<file path="src/rtl/universal_shift_register.sv">
// Universal shift register: hold/load/clear plus 1-bit-per-cycle shift/rotate bursts
// under a valid/ready command handshake, with abort.
//
// state    | meaning
// ST_IDLE  | ready for a command; single-cycle ops and the first shift step happen here
// ST_SHIFT | burst running, one step per edge until remaining count reaches zero
module universal_shift_register #(
  parameter int WIDTH = 8,
  parameter int CNT_W = $clog2(WIDTH + 1)
) (
  input  logic             clk,
  input  logic             rst,
  input  logic             cmd_valid,
  output logic             cmd_ready,
  input  logic [2:0]       mode,
  input  logic [CNT_W-1:0] shift_amt,
  input  logic [WIDTH-1:0] parallel_in,
  input  logic             ser_in_l,
  input  logic             ser_in_r,
  input  logic             abort,
  output logic [WIDTH-1:0] parallel_out,
  output logic             ser_out_l,
  output logic             ser_out_r,
  output logic             busy,
  output logic             done
);

  localparam logic [2:0] M_HOLD = 3'b000;
  localparam logic [2:0] M_LOAD = 3'b001;
  localparam logic [2:0] M_SHL  = 3'b010;
  localparam logic [2:0] M_SHR  = 3'b011;
  localparam logic [2:0] M_ROL  = 3'b100;
  localparam logic [2:0] M_ROR  = 3'b101;
  localparam logic [2:0] M_ASR  = 3'b110;
  localparam logic [2:0] M_CLR  = 3'b111;

  localparam logic [CNT_W-1:0] W_CNT = CNT_W'(WIDTH);
  localparam logic [CNT_W-1:0] ONE   = CNT_W'(1);

  typedef enum logic {ST_IDLE, ST_SHIFT} state_t;

  state_t           state_q, state_d;
  logic [WIDTH-1:0] data_q;
  logic [CNT_W-1:0] rem_q;
  logic [2:0]       mode_q;
  logic             done_q;
  logic [CNT_W-1:0] n_sat;
  logic             is_shift;

  function automatic logic [WIDTH-1:0] step_1(input logic [WIDTH-1:0] r, input logic [2:0] op,
                                              input logic sl, input logic sr);
    logic [WIDTH-1:0] res;
    res = r;
    case (op)
      M_SHL:   res = {r[WIDTH-2:0], sr};
      M_SHR:   res = {sl, r[WIDTH-1:1]};
      M_ROL:   res = {r[WIDTH-2:0], r[WIDTH-1]};
      M_ROR:   res = {r[0], r[WIDTH-1:1]};
      M_ASR:   res = {r[WIDTH-1], r[WIDTH-1:1]};
      default: res = r;
    endcase
    return res;
  endfunction

  assign n_sat    = (shift_amt > W_CNT) ? W_CNT : shift_amt;
  assign is_shift = (mode != M_HOLD) && (mode != M_LOAD) && (mode != M_CLR);

  always_ff @(posedge clk or negedge rst) begin
    if (!rst) state_q <= ST_IDLE;
    else      state_q <= state_d;
  end

  always_comb begin
    state_d = state_q;
    case (state_q)
      ST_IDLE:  if (cmd_valid && is_shift && (n_sat > ONE)) state_d = ST_SHIFT;
      ST_SHIFT: if (abort || (rem_q == ONE)) state_d = ST_IDLE;
      default:  state_d = ST_IDLE;
    endcase
  end

  always_comb begin
    cmd_ready = 1'b0;
    busy      = 1'b0;
    case (state_q)
      ST_IDLE:  cmd_ready = 1'b1;
      ST_SHIFT: busy      = 1'b1;
      default:  cmd_ready = 1'b0;
    endcase
  end

  // The accept edge already performs the first step, so the burst only covers N-1 further steps.
  always_ff @(posedge clk or negedge rst) begin
    if (!rst) begin
      data_q <= '0;
      rem_q  <= '0;
      mode_q <= M_HOLD;
      done_q <= 1'b0;
    end else begin
      done_q <= 1'b0;
      if (state_q == ST_SHIFT) begin
        if (abort) begin
          rem_q <= '0;
        end else begin
          data_q <= step_1(data_q, mode_q, ser_in_l, ser_in_r);
          rem_q  <= rem_q - ONE;
          done_q <= (rem_q == ONE);
        end
      end else if (cmd_valid) begin
        case (mode)
          M_HOLD: done_q <= 1'b1;
          M_LOAD: begin
            data_q <= parallel_in;
            done_q <= 1'b1;
          end
          M_CLR: begin
            data_q <= '0;
            done_q <= 1'b1;
          end
          default: begin
            mode_q <= mode;
            if (n_sat != '0) data_q <= step_1(data_q, mode, ser_in_l, ser_in_r);
            if (n_sat <= ONE) done_q <= 1'b1;
            else              rem_q  <= n_sat - ONE;
          end
        endcase
      end
    end
  end

  assign parallel_out = data_q;
  assign ser_out_l    = data_q[WIDTH-1];
  assign ser_out_r    = data_q[0];
  assign done         = done_q;

endmodule
</file>
<file path="config.mk">
export PLATFORM = asap7
export DESIGN_NAME = universal_shift_register
export DESIGN_NICKNAME = d
export VERILOG_FILES = /design/src/rtl/universal_shift_register.sv
export SDC_FILE = /design/constraint.sdc
export NUM_CORES = 1
export LEC_CHECK = 0
export BUFFER_PORTS_ARGS = -buffer_cell BUFx4_ASAP7_75t_R
export CAP_MARGIN = 20
export CELL_PAD_IN_SITES_DETAIL_PLACEMENT = 1
export CELL_PAD_IN_SITES_GLOBAL_PLACEMENT = 1
export CORE_MARGIN = 3
export CORE_UTILIZATION = 44
export CORNER = BC
export DETAILED_ROUTE_END_ITERATION = 16
export HOLD_SLACK_MARGIN = 15.0
export PLACE_DENSITY = 0.78
export SLEW_MARGIN = 30
export SYNTH_ARGS = -nofsm -noshare
export SYNTH_HDL_FRONTEND = slang
export SYNTH_SLANG_ARGS = --single-unit
</file>
<file path="constraint.sdc">
# times in ps, capacitances in fF
create_clock -name clk -period 210 [get_ports clk]
set_input_delay 21 -clock clk [delete_from_list [all_inputs] [get_ports clk]]
set_output_delay 21 -clock clk [all_outputs]
set_load 1 [all_outputs]
</file>
==> results.py, run 1 <==
metrics = {
    "setup_path": {
        "critical_path_class": "reg -> reg",
        "required_ps": 232,
        "crit_path_max_fanout": 8,
        "endpoint_kind": "flip-flop",
        "cp-start-kind": "flip-flop",
        "reg2reg_depth": 4,
        "arrival_ps": 213,
    },
    "finish": {
        "layout.nets": 297,
        "diodes": 0,
        "drive_gt1_share_pct": 34.9,
        "fillers": 450,
        "areaGrowthSynthToFinish_pct": 23.3,
    },
    "route": {
        "drt_wl_total_um": 731,
        "drc": 0,
        "dr.pass1.iters": 2,
        "viasPerCell": 6.99,
        "ant_nets": 0,
        "routedWlPerCell_um": 2.22,
        "drt-initial-drc-count": 71,
        "dr_total_vias": 2301,
    },
    "power_and_ir_drop": {
        "power_mw": 1.00,
        "ir_drop_mv": 4.80,
        "p_leak_nw": 18.2,
        "powerDensity_mw_per_mm2": 31600,
    },
    "status": {
        "outcome": "completed",
    },
    "global_routing": {
        "grt_pass1_wl_um": 1110,
        "gr-total-overflow": 0,
        "grt_max_degree": 18,
        "grt_pass1_vias": 2137,
        "track_usage_pct": 4.63,
    },
    "clock_network": {
        "clk_pin_slew_ps": 27,
        "h-tree-depth": 1,
        "cts_buffers": 3,
        "clock_latency_ps": 35,
        "clockRootBuffer": "BUFx2",
        "cts_sinks": 17,
        "cts_tree": "built",
        "clockBufferDepth": 2,
    },
    "timing": {
        "max_slew_margin_pct": 81.4,
        "min_period_ps": 191,
        "holdWs_ps": 17.2,
        "finalSetupViolations": 0,
        "fin_ws_ps": 18.8,
        "hold_violations": 0,
        "worst_pin_slew_ps": 59.6,
        "finalSetupTns_ps": 0,
        "skew_ps": 3.49,
        "finalMaxSlewViolations": 0,
        "rsz0062_at_grt": "false",
        "min_period_over_period_pct": 91.0,
        "max_freq_mhz": 5230,
    },
    "job": {
        "cap_violations": 0,
    },
    "die": {
        "core_region_area_um2": 55.5,
        "die_x_um": 13.7,
        "ios": 34,
        "die_y_um": 13.7,
        "die_area_um2": 187,
        "initial_core_util_pct": 46.5,
        "rows": 27,
    },
    "synth": {
        "ys_warn_count": 1,
        "synth.ff_latch_count": 17,
        "postSynthCellCount": 224,
        "syn_avg_cell_area_um2": 0.115,
        "synth.area.top_cells": "DFFASRHQNx1, AND3x1, AO21x1, BUFx2, OR3x1",
        "synth.distinct_cells": 31,
        "synth_top_area_share_pct": 25.0,
        "yosysTopAreaCell": "DFFASRHQNx1",
        "synth_seq_area_share_pct": 25.0,
        "synth.cell_area_um2": 25.8,
    },
    "place": {
        "io_buffers": 33,
        "routabilityCongestion": 0.547,
        "post-place-ws_ps": 24.3,
        "dpl.hpwl_um": 580,
    },
    "min_path": {
        "hp-class": "in -> async",
    },
}
-- critical path, stage by stage (launching register included) --
cell	delay [ps]
DFFASRHQNx1	63
OA211x2	48
OA221x2	38
OR2x2	22
OAI21x1	5
-- report_power, final --
group | total [mW] | internal, mW | leakage (nW) | switching [mW]
sequential | 0.294 | 0.190 | 1.96 | 0.105
clock | 0.0954 | 0.0515 | 0.359 | 0.0438
combinational | 0.615 | 0.343 | 15.8 | 0.272
-- layout make-up --
class | instances | area [um2] | share of cell area [%]
Sequential cell | 17 | 6.44 | 20.2
Multi-Input combinational cell | 164 | 16.8 | 52.7
Inverter | 22 | 0.962 | 3.02
Clock buffer | 4 | 0.452 | 1.42
Timing Repair Buffer | 51 | 4.88 | 15.3
Tap cell | 54 | 1.57 | 4.95
Tie cell | 17 | 0.744 | 2.34
-- sequential cells by signal, indices dropped and copies added (netlist names) --
register	count
parallel_out	8
mode_q	3
done	1
state_q	1
rem_q	4
-- per-layer routing --
layer / track usage [%] / wire, um
M2: 10.3 / 289
M4: 1.72 / 62
M5: 1.20 / 32
M6: 0 / 0
M3: 9.12 / 347
M7: 0 / 0
-- cells in the mapped netlist (all sizes together) --
cell,count
OAI22,1
OA221,1
AOI21,3
OA22,2
OA211,8
TIEHI,1
AND2,3
NOR3,1
NOR2,6
XNOR2,5
AO22,5
OR2,12
OA21,9
BUF,20
OAI21,8
AO32,4
INV,22
NAND2,14
AND3,26
DFFASRHQN,17
AND4,5
AOI22,1
OR3,14
AO221,2
OR4,11
AO21,22
XOR2,1
-- worst paths after layout --
kind                                      start                     endpoint  slack (ps)
setup / recovery              state_q$_DFF_PN0_  parallel_out[4]$_DFFE_PN0P_          19
hold / removal                              rst        mode_q[0]$_DFFE_PN0P_          17
setup reg to reg              state_q$_DFF_PN0_  parallel_out[4]$_DFFE_PN0P_          19
hold reg to reg            rem_q[3]$_DFFE_PN0P_         rem_q[3]$_DFFE_PN0P_          46
max in group asynchronous                   rst  parallel_out[7]$_DFFE_PN0P_         180
min in group clk                      cmd_valid               done$_DFF_PN0_          21
-- kinds of logic (layout without fill, tap and decap cells) --
logic type,count (synthesis),after routing,share of synthesized area (%)
and+or+nand+nor,92,92,32.9
AOI/OAI and AO/OA,66,66,28.2
buffers and inverters,42,77,9.94
DFF,17,17,25.0
xor gates and xnor gates,6,6,3.78
other,1,17,0.169
-- timing repair --
item / in CTS / in global routing
hold buffers: 7 / 1
setup buffers: 0 / 0
endpoints found under the hold margin: 20 / 1
gates resized for setup: 0 / 0
-- placed cells by master (no fill, tap or decap) --
cell	count
AND2x2	3
AND3x1	26
AND4x1	5
AO21x1	22
AO221x1	2
AO22x1	5
AO32x1	4
AOI21x1	3
AOI22x1	1
BUFx12	1
BUFx2	11
BUFx3	9
BUFx4	33
BUFx6f	1
DFFASRHQNx1	17
INVx1	22
NAND2x1	13
NAND2x2	1
NOR2x1	6
NOR3x1	1
OA211x2	8
OA21x2	9
OA221x2	1
OA22x2	2
OAI21x1	8
OAI22x1	1
OR2x2	11
OR2x6	1
OR3x1	14
OR4x1	11
TIEHIx1	17
XNOR2x1	1
XNOR2x2	4
XOR2x2	1
-- metrics by stage --
| step | cell area, um2 | util, % | std cells |
|---|---|---|---|
| floorplan | 26.5 | - | 240 |
| global placement | 30.8 | 55.5 | 317 |
| detailed placement | 30.8 | 55.5 | 317 |
| CTS | 31.8 | 57.2 | 328 |
| global route | 31.8 | 57.3 | 329 |
| finish | 31.8 | 57.3 | 329 |
Note: power is estimated with default switching activity, not from simulation.
==> run 2: changes to the inputs <==
- CORE_MARGIN: 3 -> 0.5
==> run 2 against run 1 <==
  * First-iteration DRC count decreased by 14%
  * Total power is 3.4% lower
  * Register-to-register slack worse by 3 ps
  * Setup slack worse by 2.6 ps
  * Largest power group unchanged
==> results.py, run 2 (same netlist as run 1, synthesis figures left out) <==
metrics = {
    "status": {
        "outcome": "completed",
    },
    "die": {
        "die_y_um": 8.66,
        "die_x_um": 8.66,
        "core_region_area_um2": 57.6,
        "rows": 28,
        "initial_core_util_pct": 44.9,
        "ios": 34,
        "die_area_um2": 75.0,
    },
    "route": {
        "routedWlPerCell_um": 1.93,
        "dr.pass1.iters": 4,
        "ant_nets": 0,
        "drt-initial-drc-count": 61,
        "dr_wl_m3_um": 330,
        "m2Wirelength_um": 249,
        "drt_wl_total_um": 642,
        "wl_m4_um": 48,
        "viasPerCell": 6.92,
        "dr_total_vias": 2296,
        "drc": 0,
    },
    "power_and_ir_drop": {
        "internal_power_mw": 0.551,
        "power.switching_fraction_pct": 43.2,
        "p_leak_nw": 18.0,
        "powerDensity_mw_per_mm2": 30500,
        "ir_drop_mv": 5.34,
        "combPwrFrac_pct": 62.0,
        "p_sw_mw": 0.419,
        "clockPowerShare_pct": 7.0,
        "seqPwrFrac_pct": 31.0,
    },
    "job": {
        "cap_violations": 0,
    },
    "clock_network": {
        "cts_tree": "built",
        "clock_latency_ps": 34,
        "h-tree-depth": 1,
        "cts_sinks": 17,
        "cts.repair.resized": 0,
        "clk_pin_slew_ps": 28,
        "clockBufferDepth": 2,
        "clockRootBuffer": "BUFx2",
        "cts_buffers": 3,
    },
    "setup_path": {
        "crit_path_max_fanout": 8,
        "endpoint_kind": "flip-flop",
        "required_ps": 234,
        "cp_slowest_cell": "DFFASRHQNx1",
        "arrival_ps": 218,
        "cpPeakStageDelay_ps": 68,
        "cp_top_family": "simple AND/OR/NAND/NOR gates",
        "critical_path_class": "reg -> reg",
        "crit_buf_inv": 0,
        "crit_chain": "NOR2x1, AND3x1, AO22x1, OR4x1, OAI21x1",
        "cp-start-kind": "flip-flop",
    },
    "timing": {
        "min_period_ps": 194,
        "finalMaxSlewViolations": 0,
        "min_period_over_period_pct": 92.3,
        "worst_pin_slew_ps": 62.4,
        "fin_ws_ps": 16.2,
        "skew_ps": 1.96,
        "max_slew_margin_pct": 80.5,
        "rsz0062_at_grt": "false",
        "hold_violations": 0,
        "finalSetupViolations": 0,
        "max_freq_mhz": 5160,
        "finalSetupTns_ps": 0,
    },
    "global_routing": {
        "grt_max_degree": 18,
        "grt_pass1_vias": 2197,
        "track_usage_pct": 10.8,
        "grt_pass1_wl_um": 1030,
        "gr-total-overflow": 0,
    },
    "finish": {
        "diodes": 0,
        "fillers": 470,
        "drive_gt1_share_pct": 35.1,
        "layout.nets": 298,
        "final_util_pct": 55.2,
        "final_cell_mix": "BUFx4, AND3x1, INVx1, AO21x1",
        "layout_commonest_cell": "BUFx4",
        "areaGrowthSynthToFinish_pct": 23.0,
        "multi_input_area_um2": 16.8,
        "regArea_um2": 6.44,
        "largest_register_ffs": 8,
    },
    "place": {
        "io_buffers": 33,
        "post-place-ws_ps": 22.7,
        "routabilityCongestion": 0.515,
        "dpl.hpwl_um": 488,
    },
    "min_path": {
        "hp-class": "in -> reg",
    },
}
## run 2: cell count changes in the layout (fill, tap and decap cells not counted)
| cell | before | now |
|---|---|---|
| BUFx12 | 1 | 0 |
| BUFx2 | 11 | 12 |
| BUFx3 | 9 | 10 |
| BUFx6f | 1 | 0 |
| INVx4 | 0 | 1 |
## run 2: worst register-to-register path, stage delays in order, from the launching register on
cell         delay, ps
DFFASRHQNx1         68
NOR2x1              25
AND3x1              26
AO22x1              24
OR4x1               28
OAI21x1             10
## run 2: metal layers
metal  global-route usage (%)  up-vias  share of wire (%)
M2                       25.5     1248                 39
M4                       1.80       26                7.5
M5                       2.28        0                2.2
M3                       22.3      138                 51
M1                          -      884                  -
M7                          0        -                  0
M6                          0        0                  0
## run 2: final cells by class
cell class              count  share of cell area [%]
tie cells                  17                    2.34
clock inverters             1                   0.275
repair buffers             52                    15.4
multi-input cells         164                    52.8
well taps                  56                    5.14
flip-flops and latches     17                    20.3
inverters                  22                    3.03
clock buffers               3                   0.689
## run 2: what timing repair did
item,4_1_cts,5_1_grt
hold endpoints to repair,21,5
hold buffers,8,1
setup buffers,0,0
setup endpoints to repair,0,0
## run 2: power groups by stage
stage | Combinational (mW) | Sequential [mW] | Clock, mW
final | 0.601 | 0.300 | 0.0683
after global routing | 0.625 | 0.306 | 0.0740
after CTS | 0.600 | 0.299 | 0.0707
after detailed placement | 0.593 | 0.303 | 0
after global placement | 0.590 | 0.302 | 0
after floorplan | 0.524 | 0.236 | 0
## run 2: path summary, 6_finish.rpt
path	slack [ps]	depth (start not counted)	start	to
setup / recovery	16	5	mode_q[2]$_DFFE_PN0P_	parallel_out[4]$_DFFE_PN0P_
hold / removal	20	3	cmd_valid	done$_DFF_PN0_
setup reg to reg	16	5	mode_q[2]$_DFFE_PN0P_	parallel_out[4]$_DFFE_PN0P_
hold reg to reg	43	1	rem_q[3]$_DFFE_PN0P_	rem_q[3]$_DFFE_PN0P_
max in group asynchronous	167	4	rst	done$_DFF_PN0_
min in group asynchronous	27	4	rst	mode_q[0]$_DFFE_PN0P_
## run 2: per-stage QoR
stage	cell area (um2)	hold slack (ps)	power [mW]	instances
after detailed placement	30.8	30.3	0.896	319
after floorplan	26.5	4.10	0.760	240
final	31.8	19.7	0.970	332
after CTS	31.7	15.7	0.969	331
after global placement	30.8	30.4	0.892	319
after global routing	31.8	18.1	1.00	332
==> run 3: changes to the inputs <==
- SETUP_SLACK_MARGIN: default -> 30.0
==> run 3 against run 2 <==
  * Final area increased by 3.4%
  * Clock skew rose by 0.21 ps
  * Combinational power rose by 9.5%
  * Critical path depth unchanged
  * Cell count rose by 2.7%
  * Core utilization rose by 1.9 points
  * Total power increased by 5.2%
  * Sequential power fell by 2%
  * Routed wire length up 1.7%
  * Sequential share of layout area fell by 0.67 points
  * Via count rose by 2.8%
  * Count of clock-buffer cells in the layout did not move
  * Critical path type unchanged
  * Critical endpoint unchanged
==> results.py, run 3 (same netlist as run 1, synthesis figures left out) <==
metrics = {
    "setup_path": {
        "cpPeakStageDelay_ps": 64,
        "cp_slowest_cell": "DFFASRHQNx1",
        "endpoint_kind": "flip-flop",
        "crit_chain": "BUFx3, XNOR2x2, AND3x1, OR4x1, OAI21x1",
        "ff2ff_setup_slack_ps": 29,
        "crit_path_max_fanout": 7,
        "critical_path_class": "reg -> reg",
        "cp-start-kind": "flip-flop",
        "cp_top_family": "flip-flops",
        "required_ps": 235,
        "arrival_ps": 206,
        "crit_buf_inv": 1,
    },
    "die": {
        "initial_core_util_pct": 44.9,
        "rows": 28,
        "die_area_um2": 75.0,
        "die_x_um": 8.66,
        "die_y_um": 8.66,
        "ios": 34,
        "core_region_area_um2": 57.6,
    },
    "timing": {
        "max_slew_margin_pct": 81.3,
        "skew_ps": 2.16,
        "worst_pin_slew_ps": 60.0,
        "finalSetupTns_ps": 0,
        "hold_violations": 0,
        "min_period_ps": 181,
        "rsz0062_at_grt": "true",
        "finalMaxSlewViolations": 0,
        "holdWs_ps": 20.1,
        "min_period_over_period_pct": 86.1,
        "finalSetupViolations": 0,
        "max_freq_mhz": 5530,
    },
    "clock_network": {
        "clock_latency_ps": 37,
        "cts_tree": "built",
        "cts_sinks": 17,
        "clockRootBuffer": "BUFx2",
        "cts_buffers": 3,
        "clockBufferDepth": 2,
        "h-tree-depth": 1,
        "clk_pin_slew_ps": 30,
    },
    "finish": {
        "drive_gt1_share_pct": 38.9,
        "largest_register_ffs": 8,
        "areaGrowthSynthToFinish_pct": 27.2,
        "final_cell_mix": "BUFx4, AND3x1, AO21x1",
        "diodes": 0,
        "fillers": 482,
        "final_util_pct": 57.0,
        "layout.nets": 307,
        "layout_commonest_cell": "BUFx4",
    },
    "place": {
        "dpl.hpwl_um": 488,
        "routabilityCongestion": 0.515,
        "io_buffers": 33,
    },
    "route": {
        "drt_wl_total_um": 653,
        "dr_total_vias": 2360,
        "drt-initial-drc-count": 45,
        "dr.pass1.iters": 3,
        "routedWlPerCell_um": 1.91,
        "ant_nets": 0,
        "drc": 0,
        "viasPerCell": 6.92,
    },
    "job": {
        "cap_violations": 0,
    },
    "power_and_ir_drop": {
        "powerDensity_mw_per_mm2": 31100,
        "p_leak_nw": 19.0,
        "ir_drop_mv": 5.29,
    },
    "global_routing": {
        "grt_pass1_vias": 2225,
        "gr-total-overflow": 0,
        "grt_pass1_wl_um": 1040,
        "track_usage_pct": 10.9,
        "grt_max_degree": 18,
    },
    "status": {
        "outcome": "completed",
    },
    "min_path": {
        "hp-class": "in -> reg",
    },
}
[run 3: changes by cell type in the layout (fill, tap and decap cells not counted)]
cell,delta
BUFx3,+6
BUFx6f,+3
INVx1,-2
INVx2,+2
AND3x1,-1
AND3x2,+1
AO21x1,-1
AO21x2,+1
NOR2x1,-1
NOR2x2,+1
[run 3: timing repair]
action                                  in CTS  in global routing
resized for setup                            4                  1
pin swaps                                    4                  7
hold buffers                                 8                  1
endpoints found under the setup margin       8                  8
cloned                                       0                  0
hold endpoints to repair                    21                  5
setup buffers                                6                  3
[run 3: area by class of cell]
cell class | count | area [um2] | share of cell area [%]
sequential | 17 | 6.44 | 19.6
timing repair buffer | 61 | 5.86 | 17.9
clock buffer | 3 | 0.219 | 0.666
tap | 56 | 1.63 | 4.97
clock inverter | 1 | 0.0875 | 0.266
tie | 17 | 0.744 | 2.26
multi-input combinational | 164 | 16.9 | 51.3
inverter | 22 | 0.991 | 3.02
[run 3: final timing paths]
check,start,end,cells after the start
setup / recovery,mode_q[2]$_DFFE_PN0P_,parallel_out[4]$_DFFE_PN0P_,5
hold / removal,cmd_valid,done$_DFF_PN0_,3
setup reg to reg,mode_q[2]$_DFFE_PN0P_,parallel_out[4]$_DFFE_PN0P_,5
hold reg to reg,rem_q[3]$_DFFE_PN0P_,rem_q[3]$_DFFE_PN0P_,1
max in group asynchronous,rst,done$_DFF_PN0_,4
min in group asynchronous,rst,mode_q[0]$_DFFE_PN0P_,4
[run 3: per-stage QoR]
stage / cells / power, mW / cell area, um2 / setup slack, ps
2_1_floorplan: 240 / 0.760 / 26.5 / 31.1
3_3_place_gp: 319 / 0.892 / 30.8 / 24.0
3_5_place_dp: 319 / 0.896 / 30.8 / 22.7
4_1_cts: 337 / 0.996 / 32.4 / 31.6
5_1_grt: 341 / 1.05 / 32.8 / 26.1
6_report: 341 / 1.02 / 32.8 / 29.1
[run 3: layer usage]
layer	wire (um)	part of all wire [%]	vias to the layer above	track usage [%]
M5	13	2.0	0	2.34
M2	255	39	1310	25.9
M7	0	0	-	0
M3	340	52	125	22.6
M1	-	-	901	-
M4	43	6.6	24	1.80
M6	0	0	0	0
[run 3: power by group]
group          total [mW]  switching, mW  internal, mW
registers           0.293          0.104         0.190
logic               0.658          0.282         0.376
clock network      0.0697         0.0471        0.0226
total                1.02          0.433         0.588
[run 3: worst min-delay path: cells and delay by family]
kind | cells | cell delay (ps)
buffers and inverters | 2 | 28
AOI/OAI and AO/OA | 1 | 19
